The PDK used here is ASAP7 with modified .lib files: the timing, capacitance and power values were changed, while the .lef, .gds and wire RC files are unchanged. All results below are for the modified .lib, and differ from what the original PDK gives.

--- config.mk ---
export PLATFORM = asap7
export DESIGN_NAME = mem_arbiter
export DESIGN_NICKNAME = d
export VERILOG_FILES = /design/src/rtl/mem_arb_pkg.sv /design/src/rtl/mem_lat_cnt.sv /design/src/rtl/mem_arbiter.sv
export SDC_FILE = /design/constraint.sdc
export NUM_CORES = 1
export LEC_CHECK = 0
export BC_NLDM_LIB_FILES = /design/modified/asap7sc7p5t_AO_RVT_FF_nldm_211120.lib /design/modified/asap7sc7p5t_INVBUF_RVT_FF_nldm_220122.lib /design/modified/asap7sc7p5t_OA_RVT_FF_nldm_211120.lib /design/modified/asap7sc7p5t_SIMPLE_RVT_FF_nldm_211120.lib /design/modified/asap7sc7p5t_SEQ_RVT_FF_nldm_220123.lib
export BUFFER_PORTS_ARGS = -buffer_cell BUFx2_ASAP7_75t_R
export CAP_MARGIN = 20
export CORE_MARGIN = 1
export CORE_UTILIZATION = 46
export CORNER = BC
export DETAILED_ROUTE_END_ITERATION = 6
export PLACE_DENSITY_LB_ADDON = 0.05
export SLEW_MARGIN = 20
export SYNTH_ARGS = -nofsm -noshare
export SYNTH_HDL_FRONTEND = slang
export SYNTH_SLANG_ARGS = --single-unit
--- constraint.sdc ---
# times in ps, capacitances in fF
create_clock -name clk -period 250 [get_ports clk]
set_input_delay 75 -clock clk [delete_from_list [all_inputs] [get_ports clk]]
set_output_delay 75 -clock clk [all_outputs]
set_load 5 [all_outputs]
--- src/rtl/mem_arb_pkg.sv ---
// Shared types and constants for the two-requester single-port memory arbiter.
package mem_arb_pkg;

    localparam int unsigned WORD_W      = 16;
    localparam int unsigned MEM_LAT_DEF = 4;
    localparam int unsigned CNT_W       = 4;

    typedef enum logic [1:0] {IDLE, ISSUE, WAIT, DONE} arb_state_t;
    typedef enum logic {GNT_IF, GNT_D} gnt_t;

endpackage

--- src/rtl/mem_lat_cnt.sv ---
// Loadable down-counter: after a load, expired rises on the MEM_LAT-th enabled cycle.
module mem_lat_cnt
    import mem_arb_pkg::*;
#(
    parameter int unsigned MEM_LAT = MEM_LAT_DEF
) (
    input  logic clk,
    input  logic rst_n,
    input  logic load,
    input  logic en,
    output logic expired
);

    logic [CNT_W-1:0] cnt;

    always_ff @(posedge clk or negedge rst_n) begin
        if (!rst_n) begin
            cnt <= '0;
        end else if (load) begin
            cnt <= CNT_W'(MEM_LAT - 1);
        end else if (en && cnt != '0) begin
            cnt <= cnt - 1'b1;
        end
    end

    assign expired = en && (cnt == '0);

endmodule

--- src/rtl/mem_arbiter.sv ---
// Arbiter sharing one fixed-latency memory port between fetch and data requesters.
// Define MEM_ARB_RR_EN for round-robin on simultaneous requests; default is data-over-fetch priority.
module mem_arbiter
    import mem_arb_pkg::*;
#(
    parameter int unsigned MEM_LAT = MEM_LAT_DEF
) (
    input  logic              clk,
    input  logic              rst_n,
    input  logic              if_req,
    input  logic [WORD_W-1:0] if_addr,
    output logic [WORD_W-1:0] if_rdata,
    output logic              if_done,
    input  logic              d_req,
    input  logic              d_wr,
    input  logic [WORD_W-1:0] d_addr,
    input  logic [WORD_W-1:0] d_wdata,
    output logic [WORD_W-1:0] d_rdata,
    output logic              d_done,
    output logic              mem_en,
    output logic              mem_wr,
    output logic [WORD_W-1:0] mem_addr,
    output logic [WORD_W-1:0] mem_wdata,
    input  logic [WORD_W-1:0] mem_rdata,
    output logic              if_stall,
    output logic              d_stall
);

    arb_state_t        state, state_nxt;
    gnt_t              gnt, gnt_sel;
    logic              grant;
    logic              lat_wr;
    logic [WORD_W-1:0] lat_addr, lat_wdata;
    logic              lat_expired;

    assign grant = (state == IDLE) && (if_req || d_req);

    // gnt keeps the identity of the most recent grant, so it doubles as the last-grant record.
    always_comb begin
        gnt_sel = GNT_IF;
`ifdef MEM_ARB_RR_EN
        if (d_req && if_req) begin
            if (gnt == GNT_D) gnt_sel = GNT_IF;
            else              gnt_sel = GNT_D;
        end else if (d_req) begin
            gnt_sel = GNT_D;
        end
`else
        if (d_req) gnt_sel = GNT_D;
`endif
    end

    always_ff @(posedge clk or negedge rst_n) begin
        if (!rst_n) state <= IDLE;
        else        state <= state_nxt;
    end

    always_comb begin
        state_nxt = state;
        mem_en    = 1'b0;
        mem_wr    = 1'b0;
        if_done   = 1'b0;
        d_done    = 1'b0;
        case (state)
            IDLE:  if (if_req || d_req) state_nxt = ISSUE;
            ISSUE: begin
                mem_en    = 1'b1;
                mem_wr    = lat_wr;
                state_nxt = WAIT;
            end
            WAIT:  if (lat_expired) state_nxt = DONE;
            DONE:  begin
                if_done   = (gnt == GNT_IF);
                d_done    = (gnt == GNT_D);
                state_nxt = IDLE;
            end
            default: state_nxt = IDLE;
        endcase
    end

    always_ff @(posedge clk or negedge rst_n) begin
        if (!rst_n) begin
            gnt       <= GNT_IF;
            lat_wr    <= 1'b0;
            lat_addr  <= '0;
            lat_wdata <= '0;
        end else if (grant) begin
            gnt <= gnt_sel;
            if (gnt_sel == GNT_D) begin
                lat_wr    <= d_wr;
                lat_addr  <= d_addr;
                lat_wdata <= d_wdata;
            end else begin
                lat_wr    <= 1'b0;
                lat_addr  <= if_addr;
                lat_wdata <= '0;
            end
        end
    end

    always_ff @(posedge clk or negedge rst_n) begin
        if (!rst_n) begin
            if_rdata <= '0;
            d_rdata  <= '0;
        end else if (state == WAIT && lat_expired) begin
            if (gnt == GNT_IF)  if_rdata <= mem_rdata;
            else if (!lat_wr)   d_rdata  <= mem_rdata;
        end
    end

    mem_lat_cnt #(.MEM_LAT(MEM_LAT)) u_lat_cnt (
        .clk     (clk),
        .rst_n   (rst_n),
        .load    (state == ISSUE),
        .en      (state == WAIT),
        .expired (lat_expired)
    );

    assign mem_addr  = lat_addr;
    assign mem_wdata = lat_wdata;
    assign if_stall  = if_req & ~if_done;
    assign d_stall   = d_req & ~d_done;

endmodule

--- asap7_excerpts/config.mk ---
# From asap7/config.mk (excerpt)
# A value set with ?= is a default, which the design's own settings replace.
export DONT_USE_CELLS          = *x1p*_ASAP7* *xp*_ASAP7*
export DONT_USE_CELLS          += SDF* ICG*
export IO_PLACER_H             ?= M4
export IO_PLACER_V             ?= M5
export MIN_ROUTING_LAYER       ?= M2
export MIN_CLK_ROUTING_LAYER   ?= M4
export MAX_ROUTING_LAYER       ?= M7
--- asap7_excerpts/tech.lef ---
# From asap7/lef/asap7_tech_1x_201209.lef (excerpt)
LAYER M2
  TYPE ROUTING ;
  DIRECTION HORIZONTAL ;
  WIDTH 0.018 ;
  PITCH 0.045 0.036 ;
END M2
LAYER M3
  TYPE ROUTING ;
  DIRECTION VERTICAL ;
  PITCH 0.036 ;
  WIDTH 0.018 ;
END M3
LAYER M4
  TYPE ROUTING ;
  DIRECTION HORIZONTAL ;
  PITCH 0.048 ;
  WIDTH 0.024 ;
END M4
LAYER M5
  TYPE ROUTING ;
  DIRECTION VERTICAL ;
  PITCH 0.048 ;
  WIDTH 0.024 ;
END M5
LAYER M6
  TYPE ROUTING ;
  DIRECTION HORIZONTAL ;
  PITCH 0.064 ;
  WIDTH 0.032 ;
END M6
LAYER M7
  TYPE ROUTING ;
  DIRECTION VERTICAL ;
  PITCH 0.064 ;
  WIDTH 0.032 ;
  TYPE ROUTING ;
  DIRECTION VERTICAL ;
END M7
# From asap7/lef/asap7sc7p5t_28_R_1x_220121a.lef (excerpt)
SITE asap7sc7p5t
  CLASS CORE ;
  SIZE 0.054 BY 0.270 ;
END asap7sc7p5t
--- asap7_excerpts/setRC.tcl ---
# From asap7/setRC.tcl (excerpt)
# kohm/um and fF/um, for estimates until the routed wires are extracted.
set_layer_rc -layer M2 -resistance 4.62311E-02 -capacitance 1.84542E-01
set_layer_rc -layer M3 -resistance 3.63251E-02 -capacitance 1.53955E-01
set_layer_rc -layer M4 -resistance 2.03083E-02 -capacitance 1.89434E-01
set_layer_rc -layer M5 -resistance 1.93005E-02 -capacitance 1.71593E-01
set_layer_rc -layer M6 -resistance 1.18619E-02 -capacitance 1.76146E-01
set_layer_rc -layer M7 -resistance 1.25311E-02 -capacitance 1.47030E-01
set_wire_rc -signal -resistance 3.23151E-02 -capacitance 1.73323E-01
set_wire_rc -clock -resistance 5.13971E-02 -capacitance 1.44549E-01
--- asap7_excerpts/modified/cells.lib ---
/* modified .lib: these are not the original PDK's values */
/* An excerpt, not the whole library; the values are the modified ones that the flow read. It holds,
   for a selection of cell families, the type with the most total area after synthesis of the first
   run. Some cells of the worst setup path after synthesis of the first run are included. Some of
   that path's arcs have their delay table, with only the index points near the path's slews and
   loads. The other tables are samples, cut to their first index points. Units and nominal
   conditions, the same in each file, are given once. Other cells, attributes and tables are
   omitted. */
/* /design/modified/asap7sc7p5t_AO_RVT_FF_nldm_211120.lib (modified) */
library (asap7sc7p5t_AO_RVT_FF_nldm_211120) {
  delay_model : table_lookup;
  capacitive_load_unit (1,ff);
  leakage_power_unit : "1pW";
  time_unit : "1ps";
  voltage_unit : "1V";
  nom_voltage : 0.77;
  lu_table_template (delay_template_7x7_x1) {
    variable_1 : input_net_transition;
    variable_2 : total_output_net_capacitance;
  }
  cell (AO21x1_ASAP7_75t_R) {
    area : 0.08748;
    leakage_power () {
      value : 51.6695;
    }
    pin (Y) {
      direction : output;
      function : "(A1 * A2) + (B)";
      timing () {
        related_pin : "A1";
        timing_sense : positive_unate;
        timing_type : combinational;
        cell_rise (delay_template_7x7_x1) {
          index_1 ("5, 10, 20");
          index_2 ("0.72, 1.44, 2.88");
          values ( \
            "9.96746, 11.8062, 15.0998", \
            "10.6772, 12.519, 15.8081", \
            "11.8522, 13.7277, 17.0519" \
          );
        }
      }
    }
    pin (A1) {
      direction : input;
      capacitance : 0.657208;
    }
    pin (A2) {
      direction : input;
      capacitance : 0.672223;
    }
    pin (B) {
      direction : input;
      capacitance : 0.672531;
    }
  }
}
/* /design/modified/asap7sc7p5t_INVBUF_RVT_FF_nldm_220122.lib (modified) */
library (asap7sc7p5t_INVBUF_RVT_FF_nldm_211120) {
  lu_table_template (delay_template_7x7_x1) {
    variable_1 : input_net_transition;
    variable_2 : total_output_net_capacitance;
  }
  power_lut_template (power_template_7x7_x1) {
    variable_1 : input_transition_time;
    variable_2 : total_output_net_capacitance;
  }
  cell (BUFx2_ASAP7_75t_R) {
    area : 0.0729;
    leakage_power () {
      value : 45.2289;
    }
    pin (Y) {
      direction : output;
      function : "A";
      timing () {
        related_pin : "A";
        timing_sense : positive_unate;
        timing_type : combinational;
        cell_rise (delay_template_7x7_x1) {
          index_1 ("5, 10");
          index_2 ("1.44, 2.88");
          values ( \
            "11.0364, 13.0254", \
            "12.3625, 14.3464" \
          );
        }
      }
    }
    pin (A) {
      direction : input;
      capacitance : 0.877104;
    }
  }
  cell (INVx1_ASAP7_75t_R) {
    area : 0.04374;
    leakage_power () {
      value : 31.6377;
    }
    pin (Y) {
      direction : output;
      function : "!A";
      timing () {
        related_pin : "A";
        timing_sense : negative_unate;
        timing_type : combinational;
        cell_rise (delay_template_7x7_x1) {
          index_1 ("40, 80, 160");
          index_2 ("2.88, 5.76, 11.52");
          values ( \
            "17.5814, 25.0991, 37.6222", \
            "23.666, 33.7867, 48.9487", \
            "32.0281, 45.8377, 66.0894" \
          );
        }
      }
      internal_power () {
        related_pin : "A";
        rise_power (power_template_7x7_x1) {
          index_1 ("5, 10, 20");
          index_2 ("0.72, 1.44, 2.88");
          values ( \
            "0.149869, 0.154352, 0.158029", \
            "0.144299, 0.146996, 0.149726", \
            "0.146244, 0.147299, 0.148178" \
          );
        }
      }
    }
    pin (A) {
      direction : input;
      capacitance : 0.998225;
    }
  }
}
/* /design/modified/asap7sc7p5t_OA_RVT_FF_nldm_211120.lib (modified) */
library (asap7sc7p5t_OA_RVT_FF_nldm_211120) {
  lu_table_template (delay_template_7x7_x1) {
    variable_1 : input_net_transition;
    variable_2 : total_output_net_capacitance;
  }
  cell (OA211x2_ASAP7_75t_R) {
    area : 0.11664;
    leakage_power () {
      value : 96.6856;
    }
    pin (Y) {
      direction : output;
      function : "(A1 * B * C) + (A2 * B * C)";
      timing () {
        related_pin : "A1";
        timing_sense : positive_unate;
        timing_type : combinational;
        cell_rise (delay_template_7x7_x1) {
          index_1 ("5, 10");
          index_2 ("1.44, 2.88, 5.76");
          values ( \
            "10.841, 12.4564, 15.1243", \
            "11.6361, 13.1978, 15.8785" \
          );
        }
      }
    }
    pin (A1) {
      direction : input;
      capacitance : 0.649399;
    }
    pin (A2) {
      direction : input;
      capacitance : 0.684503;
    }
    pin (B) {
      direction : input;
      capacitance : 0.52442;
    }
    pin (C) {
      direction : input;
      capacitance : 0.536713;
    }
  }
}
/* /design/modified/asap7sc7p5t_SIMPLE_RVT_FF_nldm_211120.lib (modified) */
library (asap7sc7p5t_SIMPLE_RVT_FF_nldm_250407) {
  lu_table_template (delay_template_7x7) {
    variable_1 : input_net_transition;
    variable_2 : total_output_net_capacitance;
  }
  power_lut_template (power_template_7x7) {
    variable_1 : input_transition_time;
    variable_2 : total_output_net_capacitance;
  }
  cell (AND3x1_ASAP7_75t_R) {
    area : 0.08748;
    pin (Y) {
      direction : output;
      function : "(A * B * C)";
      timing () {
        related_pin : "C";
        timing_sense : positive_unate;
        timing_type : combinational;
        cell_rise (delay_template_7x7) {
          index_1 ("20, 40, 80");
          index_2 ("5.76, 11.52");
          values ( \
            "31.6987, 45.8892", \
            "33.5583, 47.8153", \
            "36.196, 50.5483" \
          );
        }
      }
    }
    pin (A) {
      direction : input;
      capacitance : 0.927717;
    }
    pin (B) {
      direction : input;
      capacitance : 0.869675;
    }
    pin (C) {
      direction : input;
      capacitance : 0.916492;
    }
  }
  cell (AND5x2_ASAP7_75t_R) {
    area : 0.2916;
    cell_leakage_power : 70.9185;
    leakage_power () {
      value : 70.9185;
    }
    pin (Y) {
      direction : output;
      function : "(A * B * C * D * E)";
    }
    pin (A) {
      direction : input;
      capacitance : 1.54301;
    }
    pin (B) {
      direction : input;
      capacitance : 1.47481;
    }
    pin (C) {
      direction : input;
      capacitance : 1.51995;
    }
    pin (D) {
      direction : input;
      capacitance : 1.47267;
    }
    pin (E) {
      direction : input;
      capacitance : 1.45603;
    }
  }
  cell (NAND2x1_ASAP7_75t_R) {
    area : 0.08748;
    cell_leakage_power : 55.4973;
    leakage_power () {
      value : 55.4973;
    }
    pin (Y) {
      direction : output;
      function : "(!A) + (!B)";
      timing () {
        related_pin : "A";
        timing_sense : negative_unate;
        timing_type : combinational;
        cell_rise (delay_template_7x7) {
          index_1 ("5, 10, 20");
          index_2 ("0.72, 1.44");
          values ( \
            "3.95502, 4.97617", \
            "4.79093, 5.81818", \
            "6.27009, 7.49236" \
          );
        }
      }
    }
    pin (A) {
      direction : input;
      capacitance : 1.1653;
    }
    pin (B) {
      direction : input;
      capacitance : 1.16699;
    }
  }
  cell (NOR2x1_ASAP7_75t_R) {
    area : 0.08748;
    cell_leakage_power : 43.5793;
    leakage_power () {
      value : 43.5793;
    }
    pin (Y) {
      direction : output;
      function : "(!A * !B)";
      timing () {
        related_pin : "B";
        timing_sense : negative_unate;
        timing_type : combinational;
        cell_fall (delay_template_7x7) {
          index_1 ("10, 20, 40");
          index_2 ("2.88, 5.76");
          values ( \
            "8.42806, 12.9845", \
            "10.4589, 15.0826", \
            "13.405, 19.1312" \
          );
        }
      }
      internal_power () {
        related_pin : "B";
        rise_power (power_template_7x7) {
          index_1 ("5, 10");
          index_2 ("0.72, 1.44");
          values ( \
            "0.536155, 0.548545", \
            "0.522379, 0.532654" \
          );
        }
      }
    }
    pin (A) {
      direction : input;
      capacitance : 1.3618;
    }
    pin (B) {
      direction : input;
      capacitance : 1.38024;
    }
  }
  cell (OR3x1_ASAP7_75t_R) {
    area : 0.08748;
    cell_leakage_power : 36.4034;
    leakage_power () {
      value : 36.4034;
    }
    pin (Y) {
      direction : output;
      function : "(A) + (B) + (C)";
      timing () {
        related_pin : "A";
        timing_sense : positive_unate;
        timing_type : combinational;
        cell_rise (delay_template_7x7) {
          index_1 ("5, 10, 20");
          index_2 ("0.72, 1.44");
          values ( \
            "7.589, 9.17024", \
            "8.65807, 10.2413", \
            "10.1183, 11.7244" \
          );
        }
      }
    }
    pin (A) {
      direction : input;
      capacitance : 0.83673;
    }
    pin (B) {
      direction : input;
      capacitance : 0.784879;
    }
    pin (C) {
      direction : input;
      capacitance : 0.827223;
    }
  }
  cell (TIEHIx1_ASAP7_75t_R) {
    area : 0.04374;
    cell_leakage_power : 0.553501;
    leakage_power () {
      value : 0.553501;
    }
    pin (H) {
      direction : output;
      function : "1";
    }
  }
}
/* /design/modified/asap7sc7p5t_SEQ_RVT_FF_nldm_220123.lib (modified) */
library (asap7sc7p5t_SEQ_RVT_FF_nldm_220123) {
  lu_table_template (delay_template_7x7) {
    variable_1 : input_net_transition;
    variable_2 : total_output_net_capacitance;
  }
  power_lut_template (passive_power_template_7x1) {
    variable_1 : input_transition_time;
  }
  cell (DFFASRHQNx1_ASAP7_75t_R) {
    area : 0.37908;
    leakage_power () {
      value : 120.123;
    }
    pin (QN) {
      direction : output;
      function : "IQN";
      timing () {
        related_pin : "CLK";
        timing_sense : non_unate;
        timing_type : rising_edge;
        cell_fall (delay_template_7x7) {
          index_1 ("5, 10");
          index_2 ("5.76, 11.52, 23.04");
          values ( \
            "55.2621, 70.4872, 97.6652", \
            "56.7664, 71.9909, 99.1456" \
          );
        }
      }
    }
    pin (CLK) {
      direction : input;
      capacitance : 0.533341;
      internal_power () {
        when : "(!D * !RESETN * !SETN * !QN)";
        rise_power (passive_power_template_7x1) {
          index_1 ("5, 10");
          values ( \
            "0.364605, 0.359329" \
          );
        }
      }
    }
    pin (D) {
      direction : input;
      capacitance : 0.660835;
    }
    pin (RESETN) {
      direction : input;
      capacitance : 0.851084;
    }
    pin (SETN) {
      direction : input;
      capacitance : 1.23433;
    }
    ff (IQN,IQNN) {
      clear : "!SETN";
      clocked_on : "CLK";
      next_state : "!D";
      preset : "!RESETN";
    }
  }
}
(results with the modified .lib)
== Word-level counts from Yosys, hierarchy flattened ==
Cells that the tools add are included.
Cells by class
  add/subtract/negate cells: 1
  eq/ne operators: 5
  mux-type cells: 13
  bitwise logic cells: 6
  reductions and logical operators: 12
Operators by type and width (count)
  two-way mux 16 bit: 2
  two-way mux 4 bit: 2
  one-hot mux 2 bit (4 select lines): 1
  two-way mux 1 bit: 6
  == test 2 bit, second input constant: 2
  logical AND 1 bit: 4
  zero test 4 bit: 1
  two-way mux 2 bit: 2
  NOT 1 bit: 4
  AND reduction 2 bit: 2
  nonzero test 4 bit: 1
  subtractor 4 x 1 -> 4 bit, second input constant: 1
  AND reduction 3 bit: 1
  AND 1 bit: 2
  == test 2 x 1 -> 1 bit, second input constant: 1
  zero test 2 bit: 1
  != test 2 x 1 -> 1 bit, second input constant: 1
  != test 2 bit, second input constant: 1
  nonzero test 2 bit: 1
  logical OR 1 bit: 1
Storage, ports and cells
  bits in registers: 72
  input port bits: 69

== Longest topological paths before layout ==
Gate-level depths: netlist of the first run.
  depth after elaboration: 4
  mapped depth: 5

== Hierarchy ==
Synthesis of the first run repeated with hierarchy kept, for this count alone.
Unflattened totals
  cells, all modules: 340
  area total of the unflattened synthesis: 48.930 µm²
By module, submodules not included
  mem_arbiter: instances 1, cells each 319, area an instance 45.854 µm², sequential area each 25.777 µm²
  mem_lat_cnt: instances 1, cells each 21, area an instance 3.076 µm², sequential area each 1.516 µm²

== Worst setup path after synthesis of the first run ==
No wires, ideal clock.
  path kind: reg2out
  start: register state[0]
  end: output port if_stall
  arrival time: 135.4 ps
  data required time: 175.0 ps
  path slack: 39.6 ps
  stages on the path, launching flop included: 4
  path buffers: 0
  cell sequence: DFFASRHQNx1 INVx1 AND3x1 NOR2x1
On the way
  word-level cells in the longest chain between the ends: 4
Ends and longest elaborated chain
  start: declaration: RTL line mem_arbiter.sv:29  | arb_state_t state, state_nxt;
  start signal: assignment: RTL line mem_arbiter.sv:55  | else state <= state_nxt;
  == test 2 bit: RTL line mem_arbiter.sv:64  | case (state)
  two-way mux 1 bit: RTL line mem_arbiter.sv:64
  via if_done: RTL line mem_arbiter.sv:13  | output logic if_done,
  NOT 1 bit: RTL line mem_arbiter.sv:121  | assign if_stall = if_req & ~if_done;
  AND 1 bit: RTL line mem_arbiter.sv:121
  end: declaration: RTL line mem_arbiter.sv:25  | output logic if_stall,
The timed path passes the listed nets, and every way through them passes these cells.

== Final worst setup path of the first run ==
  start: register state[0]
  end: output port if_stall
On the way
  word-level cells in the longest chain between the ends: 4
Ends and longest elaborated chain (RTL line)
  == test 2 bit: mem_arbiter.sv:64
  two-way mux 1 bit: mem_arbiter.sv:64
  NOT 1 bit: mem_arbiter.sv:121
  AND 1 bit: mem_arbiter.sv:121
Every way passes these cells.

== The excerpt's cells in the synthesized netlist of the first run ==
Instances and area
  DFFASRHQNx1: count 72, area 27.294 µm²
  INVx1: count 90, area 3.937 µm²
  NOR2x1: count 34, area 2.974 µm²
  AO21x1: count 33, area 2.887 µm²
  OA211x2: count 17, area 1.983 µm²
  NAND2x1: count 18, area 1.575 µm²
  BUFx2: count 14, area 1.021 µm²
  AND5x2: count 2, area 0.583 µm²
  OR3x1: count 4, area 0.350 µm²
  AND3x1: count 3, area 0.262 µm²
  TIEHIx1: count 1, area 0.044 µm²
  other types (14): count 55, area 6.328 µm²
  total: count 343, area 49.237 µm²

== Cell delays on the worst setup path before layout of the first run ==
No wires, ideal clock.
Launch
  path kind: reg2out
  clock arrival at the launching flip-flop: 0.0 ps
Arc by arc
  DFFASRHQNx1: timing arc CLK to QN, transitions rise to fall, input slew 0.0 ps, fanout 9, load 9.14 fF, arc delay 62.7 ps
  INVx1: timing arc A to Y, transitions fall to rise, input slew 54.8 ps, fanout 4, load 3.41 fF, arc delay 21.4 ps
  AND3x1: timing arc C to Y, transitions rise to rise, input slew 26.8 ps, fanout 2, load 6.38 fF, arc delay 33.9 ps
  NOR2x1: timing arc B to Y, transitions rise to fall, input slew 39.0 ps, fanout 1, load 5.00 fF, arc delay 17.4 ps
At the end point
  arrival time: 135.4 ps
  data required time: 175.0 ps
  path slack: 39.6 ps

(results with the modified .lib)
==> out/summary.md, run 1 <==
For the worst flop-to-flop path, the logic depth is 4. Tracing the worst setup path back leads to its startpoint at state[0]. The share of flip-flops with an asynchronous set or reset after synthesis is 100.0%, and the mean routed wirelength per cell is 1.574 um.

Post-synthesis compound-gate area fraction: 19.54%. The tool flagged a number of max-cap violations equal to 0. VDD sags by at most 11.35 mV.

For flop-to-flop paths, the worst setup slack is 49 ps. By area, the combinational part of the netlist is dominated by compound AO/OA/AOI/OAI gates. After synthesis, the most frequently instantiated cells are 90 x INVx1_ASAP7_75t_R, 72 x DFFASRHQNx1_ASAP7_75t_R, 34 x NOR2x1_ASAP7_75t_R, 33 x AO21x1_ASAP7_75t_R. The die covers 152.4 um^2. At the later pin of the worst-skew pair, clock insertion delay measures 44 ps. The antenna diode count was 0; the total congestion overflow after global routing was 0. The logs give 133 for the first-iteration detailed-routing DRC count and 175 ps for the data required time of the critical path.

After floorplanning, the core was sized to cover 105.8 um^2. The area fraction of the dominant cell type after synthesis is 55.43%. The worst setup path is of the flip-flop to output pin kind. CTS saw 72 sinks. The share of synthesized cell area in full adder, half adder and majority cells was 0%; the initial standard-cell utilization of the core was 46.53%.

The flow ran to the end, and the final reports show no timing, DRC or antenna violations. The count of different cell masters after synthesis was 25; the total of warnings raised by yosys was 1. The routed layout has 3636 vias.

After floorplanning, the core was divided into 38 placement rows. The headroom to the max-slew limit is 62.86%. Summing the areas of all xor and xnor instances in the mapped netlist gives 0% of the synthesized area.

Across the routed clock network, the largest skew measured is 4.875 ps. The tools report the synthesized area as 49.24 um^2. The number of global-route vias before repair was 3588; the final critical-path share of the clock period was 96.06%. Global routing consumed, on the M3 layer, 14.05% of the routing resources. The largest net degree at the start of global routing is 56. M2 is the most crowded layer. For this run, design rule violations remaining after detail routing come to 0. The clock transition at the registers of the reported paths came out at 24 ps. In this run the critical register-to-register path is captured at if_rdata[2]. For this run, the top clock speed supported by timing is 4164 MHz. The run gives 632 as the non-filler instance count after layout.

The detailed-routing iteration count for the pre-antenna-repair pass was 4; the number of top-level pins was 139. For the post-cts hold buffer count, the log shows 0. The synthesized netlist devotes 13.68% of its cell area to simple gates.

The setup violation total in the final timing report is 0, and the placed instance count is 615. In the synthesized netlist, the number of instances is 343. The maximum clock insertion buffer count was 2. The worst setup path is captured at an output pin. The routed wire length came out at 995 um.

Yosys attributes the largest share of cell area to DFFASRHQNx1_ASAP7_75t_R 55%, INVx1_ASAP7_75t_R 8.0%, NOR2x1_ASAP7_75t_R 6.0%. The run gives 0 as the number of max-slew violations in the final report. The M2 capacity usage during global routing is 18.11%. Summed over all instances, the cell type with the most area after synthesis is DFFASRHQNx1_ASAP7_75t_R.

For the pin with the worst max-slew slack, the measured transition is 118.9 ps. The weighted congestion reported at the end of routability-driven placement is 0.5353, and the flip-flop and latch count after synthesis is 72. The first global-routing pass estimated 1635 um of wire. The highest fanout seen on the critical path came out at 4. In the routed layout, each cell is associated on average with a via count of 5.753. Most instantiated flip-flop cell in the synthesis netlist: DFFASRHQNx1_ASAP7_75t_R.

The final-layout setup total negative slack was 0 ps; the net count of the finished layout was 620. In this run the critical register-to-register path is launched from u_lat_cnt.cnt[0]. The total power density per cell area was 36810 nW/um^2. The floorplan step set the die height to 12.35 um. The tools report the hold violation total from the final report as 0.

The run gives 5.265% as the global routing usage on M4. The logs give 0 for the antenna violation net count after detailed routing and 55.43% for the sequential fraction of the synthesis area. The die width works out to 12.35 um.

The routed design could run at a clock period as short as 240.1 ps. Hold is met by 31.54 ps. The clock tree synthesis step divided the H-tree into 3 levels.

The analysis attributes to cell leakage a power of 18.40 nW. The CTS buffer count was 9. Setup repair after global routing left no endpoint under its margin. By instance count, the leading cell after synthesis is INVx1_ASAP7_75t_R. The half-perimeter wire length of the detailed placement result came out at 743 um. Summing all non-filler instances in the final layout gives an area of 65.14 um^2. TritonCTS built the clock tree. Global routing used 8.257% of the available tracks. The post-route netlist has 34.53% of its cells at a drive strength greater than 1.

The tools report the root buffer selected by CTS as BUFx2_ASAP7_75t_R. From synthesis to final layout, the design area changed by 32.31%. The arrival time at the worst endpoint is 165 ps, and the mean area per synthesized cell is 0.1435 um^2. Type of the tightest min-delay check: input pin to asynchronous set/reset pin. The worst setup path is launched from a flip-flop.

The placed instances occupy a cell area of 63.69 um^2. The number of buffers inserted by port buffering is 138.
## stage by stage
step	utilization (%)	power (W)	setup WS, ps
after global routing	61.56	0.002480	1.820
after CTS	61.56	0.002414	9.140
final	61.56	0.002398	9.859
after global placement	60.18	0.002103	48.77
after floorplan	-	0.001758	39.61
after detailed placement	60.18	0.002112	46.91
## sequential cells by signal, summed over array words and instances (netlist names)
register	count
d_rdata	16
gnt	1
if_rdata	16
lat_wr	1
mem_addr	16
mem_wdata	16
state	2
u_lat_cnt.cnt	4
## per-layer routing
| layer | wire [um] | up-vias |
|---|---|---|
| M1 | - | 1428 |
| M2 | 374 | 1890 |
| M3 | 428 | 239 |
| M4 | 126 | 79 |
| M5 | 65 | 0 |
| M6 | 0 | 0 |
| M7 | 0 | - |
## cell usage in the layout (no fill, tap or decap), types with 4 or more instances in the layout
| cell type | count |
|---|---|
| NOR2x1_ASAP7_75t_R | 34 |
| AOI21x1_ASAP7_75t_R | 18 |
| OA211x2_ASAP7_75t_R | 17 |
| AO21x1_ASAP7_75t_R | 33 |
| NAND2x1_ASAP7_75t_R | 18 |
| INVx1_ASAP7_75t_R | 90 |
| TIEHIx1_ASAP7_75t_R | 72 |
| AND2x2_ASAP7_75t_R | 5 |
| DFFASRHQNx1_ASAP7_75t_R | 72 |
| OR3x1_ASAP7_75t_R | 4 |
| AO32x1_ASAP7_75t_R | 17 |
| BUFx2_ASAP7_75t_R | 151 |
## how the worst max path moves through the flow
stage | end | slack, ps | cells past startpoint
after floorplan | if_stall | 40 | 3
after global placement | if_stall | 49 | 4
after detailed placement | if_stall | 47 | 4
after CTS | if_stall | 9 | 4
after global routing | if_stall | 2 | 4
final | if_stall | 10 | 4
## kinds of logic (layout without fill, tap and decap cells)
group / Yosys count / count (layout)
other: 1 / 72
buffers and inverters: 109 / 251
AO/OA/AOI/OAI: 91 / 91
flip-flops: 72 / 72
AND/OR/NAND/NOR: 70 / 70
## worst max-delay path, stage by stage, from the launching register on
cell                     delay (ps)
DFFASRHQNx1_ASAP7_75t_R          55
INVx1_ASAP7_75t_R                19
AND3x1_ASAP7_75t_R               23
NOR2x1_ASAP7_75t_R                6
BUFx2_ASAP7_75t_R                16
## layout make-up
type / count / area, um^2
Tie cell: 72 / 3.149
Multi-Input combinational cell: 161 / 16.36
Clock inverter: 1 / 0.07290
Fill cell: 665 / 40.68
Clock buffer: 15 / 1.298
Timing Repair Buffer: 144 / 10.76
Inverter: 91 / 3.995
Sequential cell: 72 / 27.29
Tap cell: 76 / 2.216
## where the power goes
part	total (W)	internal, W	switching [W]	leakage [nW]
logic	0.00119	0.000476	0.000713	12.7
clock network	0.000302	0.000141	0.000161	0.511
registers	0.000907	0.000738	0.000168	5.15
## repair_timing
item	in CTS	in global routing
setup buffers	1	0
hold endpoints to repair	0	0
endpoints found under the setup margin	2	0
resized for setup	0	0
Power figures use the tool's default switching activity.
==> inputs of run 2 (changes only) <==
==> constraint.sdc (replaced) <==
# times in ps, capacitances in fF
create_clock -name clk -period 267 [get_ports clk]
set_input_delay 80.1 -clock clk [delete_from_list [all_inputs] [get_ports clk]]
set_output_delay 80.1 -clock clk [all_outputs]
set_load 5 [all_outputs]
(results with the modified .lib)
==> out/summary.md, run 2 (synthesis gave the netlist of run 1 again) <==
The flow ran to the end, and the final reports show no timing, DRC or antenna violations. The worst reg2reg path startpoint is state[0]. The data required time of the critical path was 187 ps (+12 ps). The ratio of routed vias to standard cells was 5.790 (+0.64%); the CTS buffer count was 9 (unchanged). The final-layout setup total negative slack was 0 ps (unchanged).

For the global-route wire length before repair, the log shows 1699 um (+3.9%). TritonCTS built the clock tree. The post-cts hold buffer count is 0 (unchanged), and the clock transition at the registers of the reported paths is 23 ps (about the same). The number of global-route vias before repair is 3712 (+3.5%), and the number of max-slew violations in the final report is 0 (unchanged). In the layout the commonest cells are 148 x BUFx2_ASAP7_75t_R, 90 x INVx1_ASAP7_75t_R, 72 x DFFASRHQNx1_ASAP7_75t_R, 72 x TIEHIx1_ASAP7_75t_R, 34 x NOR2x1_ASAP7_75t_R.

The first-iteration detailed-routing DRC count was 146 (+9.8%); the signed area change from the synthesized netlist to the final layout was 32.60%. The fraction of layout instances using a drive strength above 1 came out at 34.65% (+0.12 points). The endpoint of the worst-slack reg-to-reg timing path is mem_wdata[9]. The total power density per cell area works out to 34660 nW/um^2 (-5.8%). The worst hold path belongs to the class flip-flop to flip-flop.

The mean routed wirelength per cell is 1.622 um (+3.1%). The run gives 633 (+0.16%) as the non-filler instance count after layout. Arrival time at the worst endpoint: 173 ps (+8 ps). Based on the critical path, the design can be clocked at up to 3956 MHz.

The tools report the max capacitance violation total as 0 (unchanged). The number of top-level pins is 139 (unchanged), and the highest fanout seen on the critical path is 4 (unchanged). Post-cts repair resize count: 0 (unchanged).

The detailed-routing iteration count for the pre-antenna-repair pass is 2 (-2), and the maximum clock insertion buffer count is 2 (unchanged). The clock period minus worst slack is 252.8 ps, and the antenna diode count is 0 (unchanged). The filler cell count in the final layout came out at 638 (-4.1%). The startpoint type of the worst setup path is a flip-flop. For the total core area, the log shows 105.8 um^2 (unchanged).

The run gives 72 (unchanged) as the clock sink count. Weighted congestion reported at the end of routability-driven placement: 0.5425 (+1.3%). Total congestion overflow after global routing: 0 (unchanged). The run gives 0 (unchanged) as the hold violation total from the final report. The net count of the finished layout was 621 (+0.16%); the die width was 12.35 um (unchanged).

The placed instance count came out at 615 (unchanged). The run gives 3 (unchanged) as the number of H-tree levels. The tools report the static leakage as 18.44 nW (+0.22%). Maximum resistive drop on vdd: 11.60 mV (+2.2%).

The run gives 38 (unchanged) as the number of cell rows. The worst setup path is of the flip-flop to output pin kind. The total via count after detailed routing is 3665 (+0.80%), and the number of buffers inserted by port buffering is 138 (unchanged). The routed wire length was 1027 um (+3.2%); the worst slack at placement was 59.02 ps (+12.11 ps). The cell depth of the worst flop-to-flop path is 4 (unchanged). The logs give 0 (unchanged) for the antenna violation net count after detailed routing and 753.9 um (+1.5%) for the half-perimeter wire length of the detailed placement result. The logs give 14.25 ps (+4.388 ps) for the worst path setup slack after routing and 44 ps (about the same) for the clock latency on the worst-skew pair. Share of the core filled with cells in the final layout: 61.70% (+0.14 points). The tools report the setup skew after layout as 3.897 ps (-0.9781 ps). The worst path uses 94.66% of the clock period. The most common cell after layout, fill and taps aside was BUFx2_ASAP7_75t_R. The launch point of the critical path is state[1]. The logs give 152.4 um^2 (unchanged) for the die area and 0 (unchanged) for the count of unresolved DRC violations after routing. The initial standard-cell utilization of the core is 46.53% (unchanged).

The total global-route track usage came out at 8.631% (+0.37 points). The run gives 63.85% (+1.0 points) as the headroom to the max-slew limit. The setup slack of the worst register-to-register path was 72 ps (+23 ps). Setup repair after global routing left no endpoint under its margin. The chip height is 12.35 um (unchanged). The largest net degree at the start of global routing is 52 (-7.1%).

The cell depth of the worst hold path is 1, and the number of buffers inserted to repair setup after CTS is 0 (-1). The tools report the end of the critical path as d_stall. The setup violation total in the final timing report was 0 (unchanged); the transition time at the pin with the least slew margin was 115.7 ps (-3.189 ps).

The tools report the capturing element type of the critical path as an output pin. The tools report the root buffer selected by CTS as BUFx2_ASAP7_75t_R. For the post-route worst hold slack, the log shows 38.47 ps (+6.933 ps).
run 2: cell type report:
| class | count | area (um^2) | share of cell area, % |
|---|---|---|---|
| repair buffers | 145 | 10.85 | 16.61 |
| multi-input cells | 161 | 16.36 | 25.06 |
| clock buffers | 16 | 1.429 | 2.188 |
| inverters | 91 | 3.995 | 6.119 |
| well taps | 76 | 2.216 | 3.394 |
| tie cells | 72 | 3.149 | 4.824 |
| flip-flops and latches | 72 | 27.29 | 41.80 |
run 2: critical path, stage by stage, from the launching register on:
cell and delay (ps):
DFFASRHQNx1_ASAP7_75t_R 58, BUFx3_ASAP7_75t_R 18, OR3x1_ASAP7_75t_R 19, AND2x2_ASAP7_75t_R 15, BUFx2_ASAP7_75t_R 16
run 2: stage by stage:
| step | area, um^2 | total power [W] |
|---|---|---|
| floorplan | 52.34 | 0.001646 |
| global placement | 63.69 | 0.001970 |
| detailed placement | 63.69 | 0.001978 |
| CTS | 65.11 | 0.002263 |
| global route | 65.29 | 0.002341 |
| finish | 65.29 | 0.002263 |
run 2: how the worst min path moves through the flow:
| stage | startpoint | end | slack, ps |
|---|---|---|---|
| final | mem_addr[14] | mem_addr[14] | 38 |
| after global routing | mem_rdata[2] | d_rdata[2] | 39 |
| after CTS | mem_addr[5] | mem_addr[5] | 39 |
| after detailed placement | mem_addr[1] | mem_addr[1] | 38 |
| after global placement | mem_addr[7] | mem_addr[7] | 38 |
| after floorplan | mem_addr[0] | mem_addr[0] | 37 |
run 2: where the power goes:
part | total [W] | internal, W | switching, W
combinational | 0.00112 | 0.000450 | 0.000669
clock | 0.000294 | 0.000143 | 0.000151
sequential | 0.000849 | 0.000691 | 0.000158
total | 0.00226 | 0.00128 | 0.000979
run 2: metal layers:
metal  track usage [%]  up-vias  routed length [um]
M1                   -     1430                   -
M2               17.64     1912                 355
M3               16.07      245                 466
M4               5.450       78                 138
M5               3.859        0                  66
M6                   0        0                   0
M7                   0        -                   0
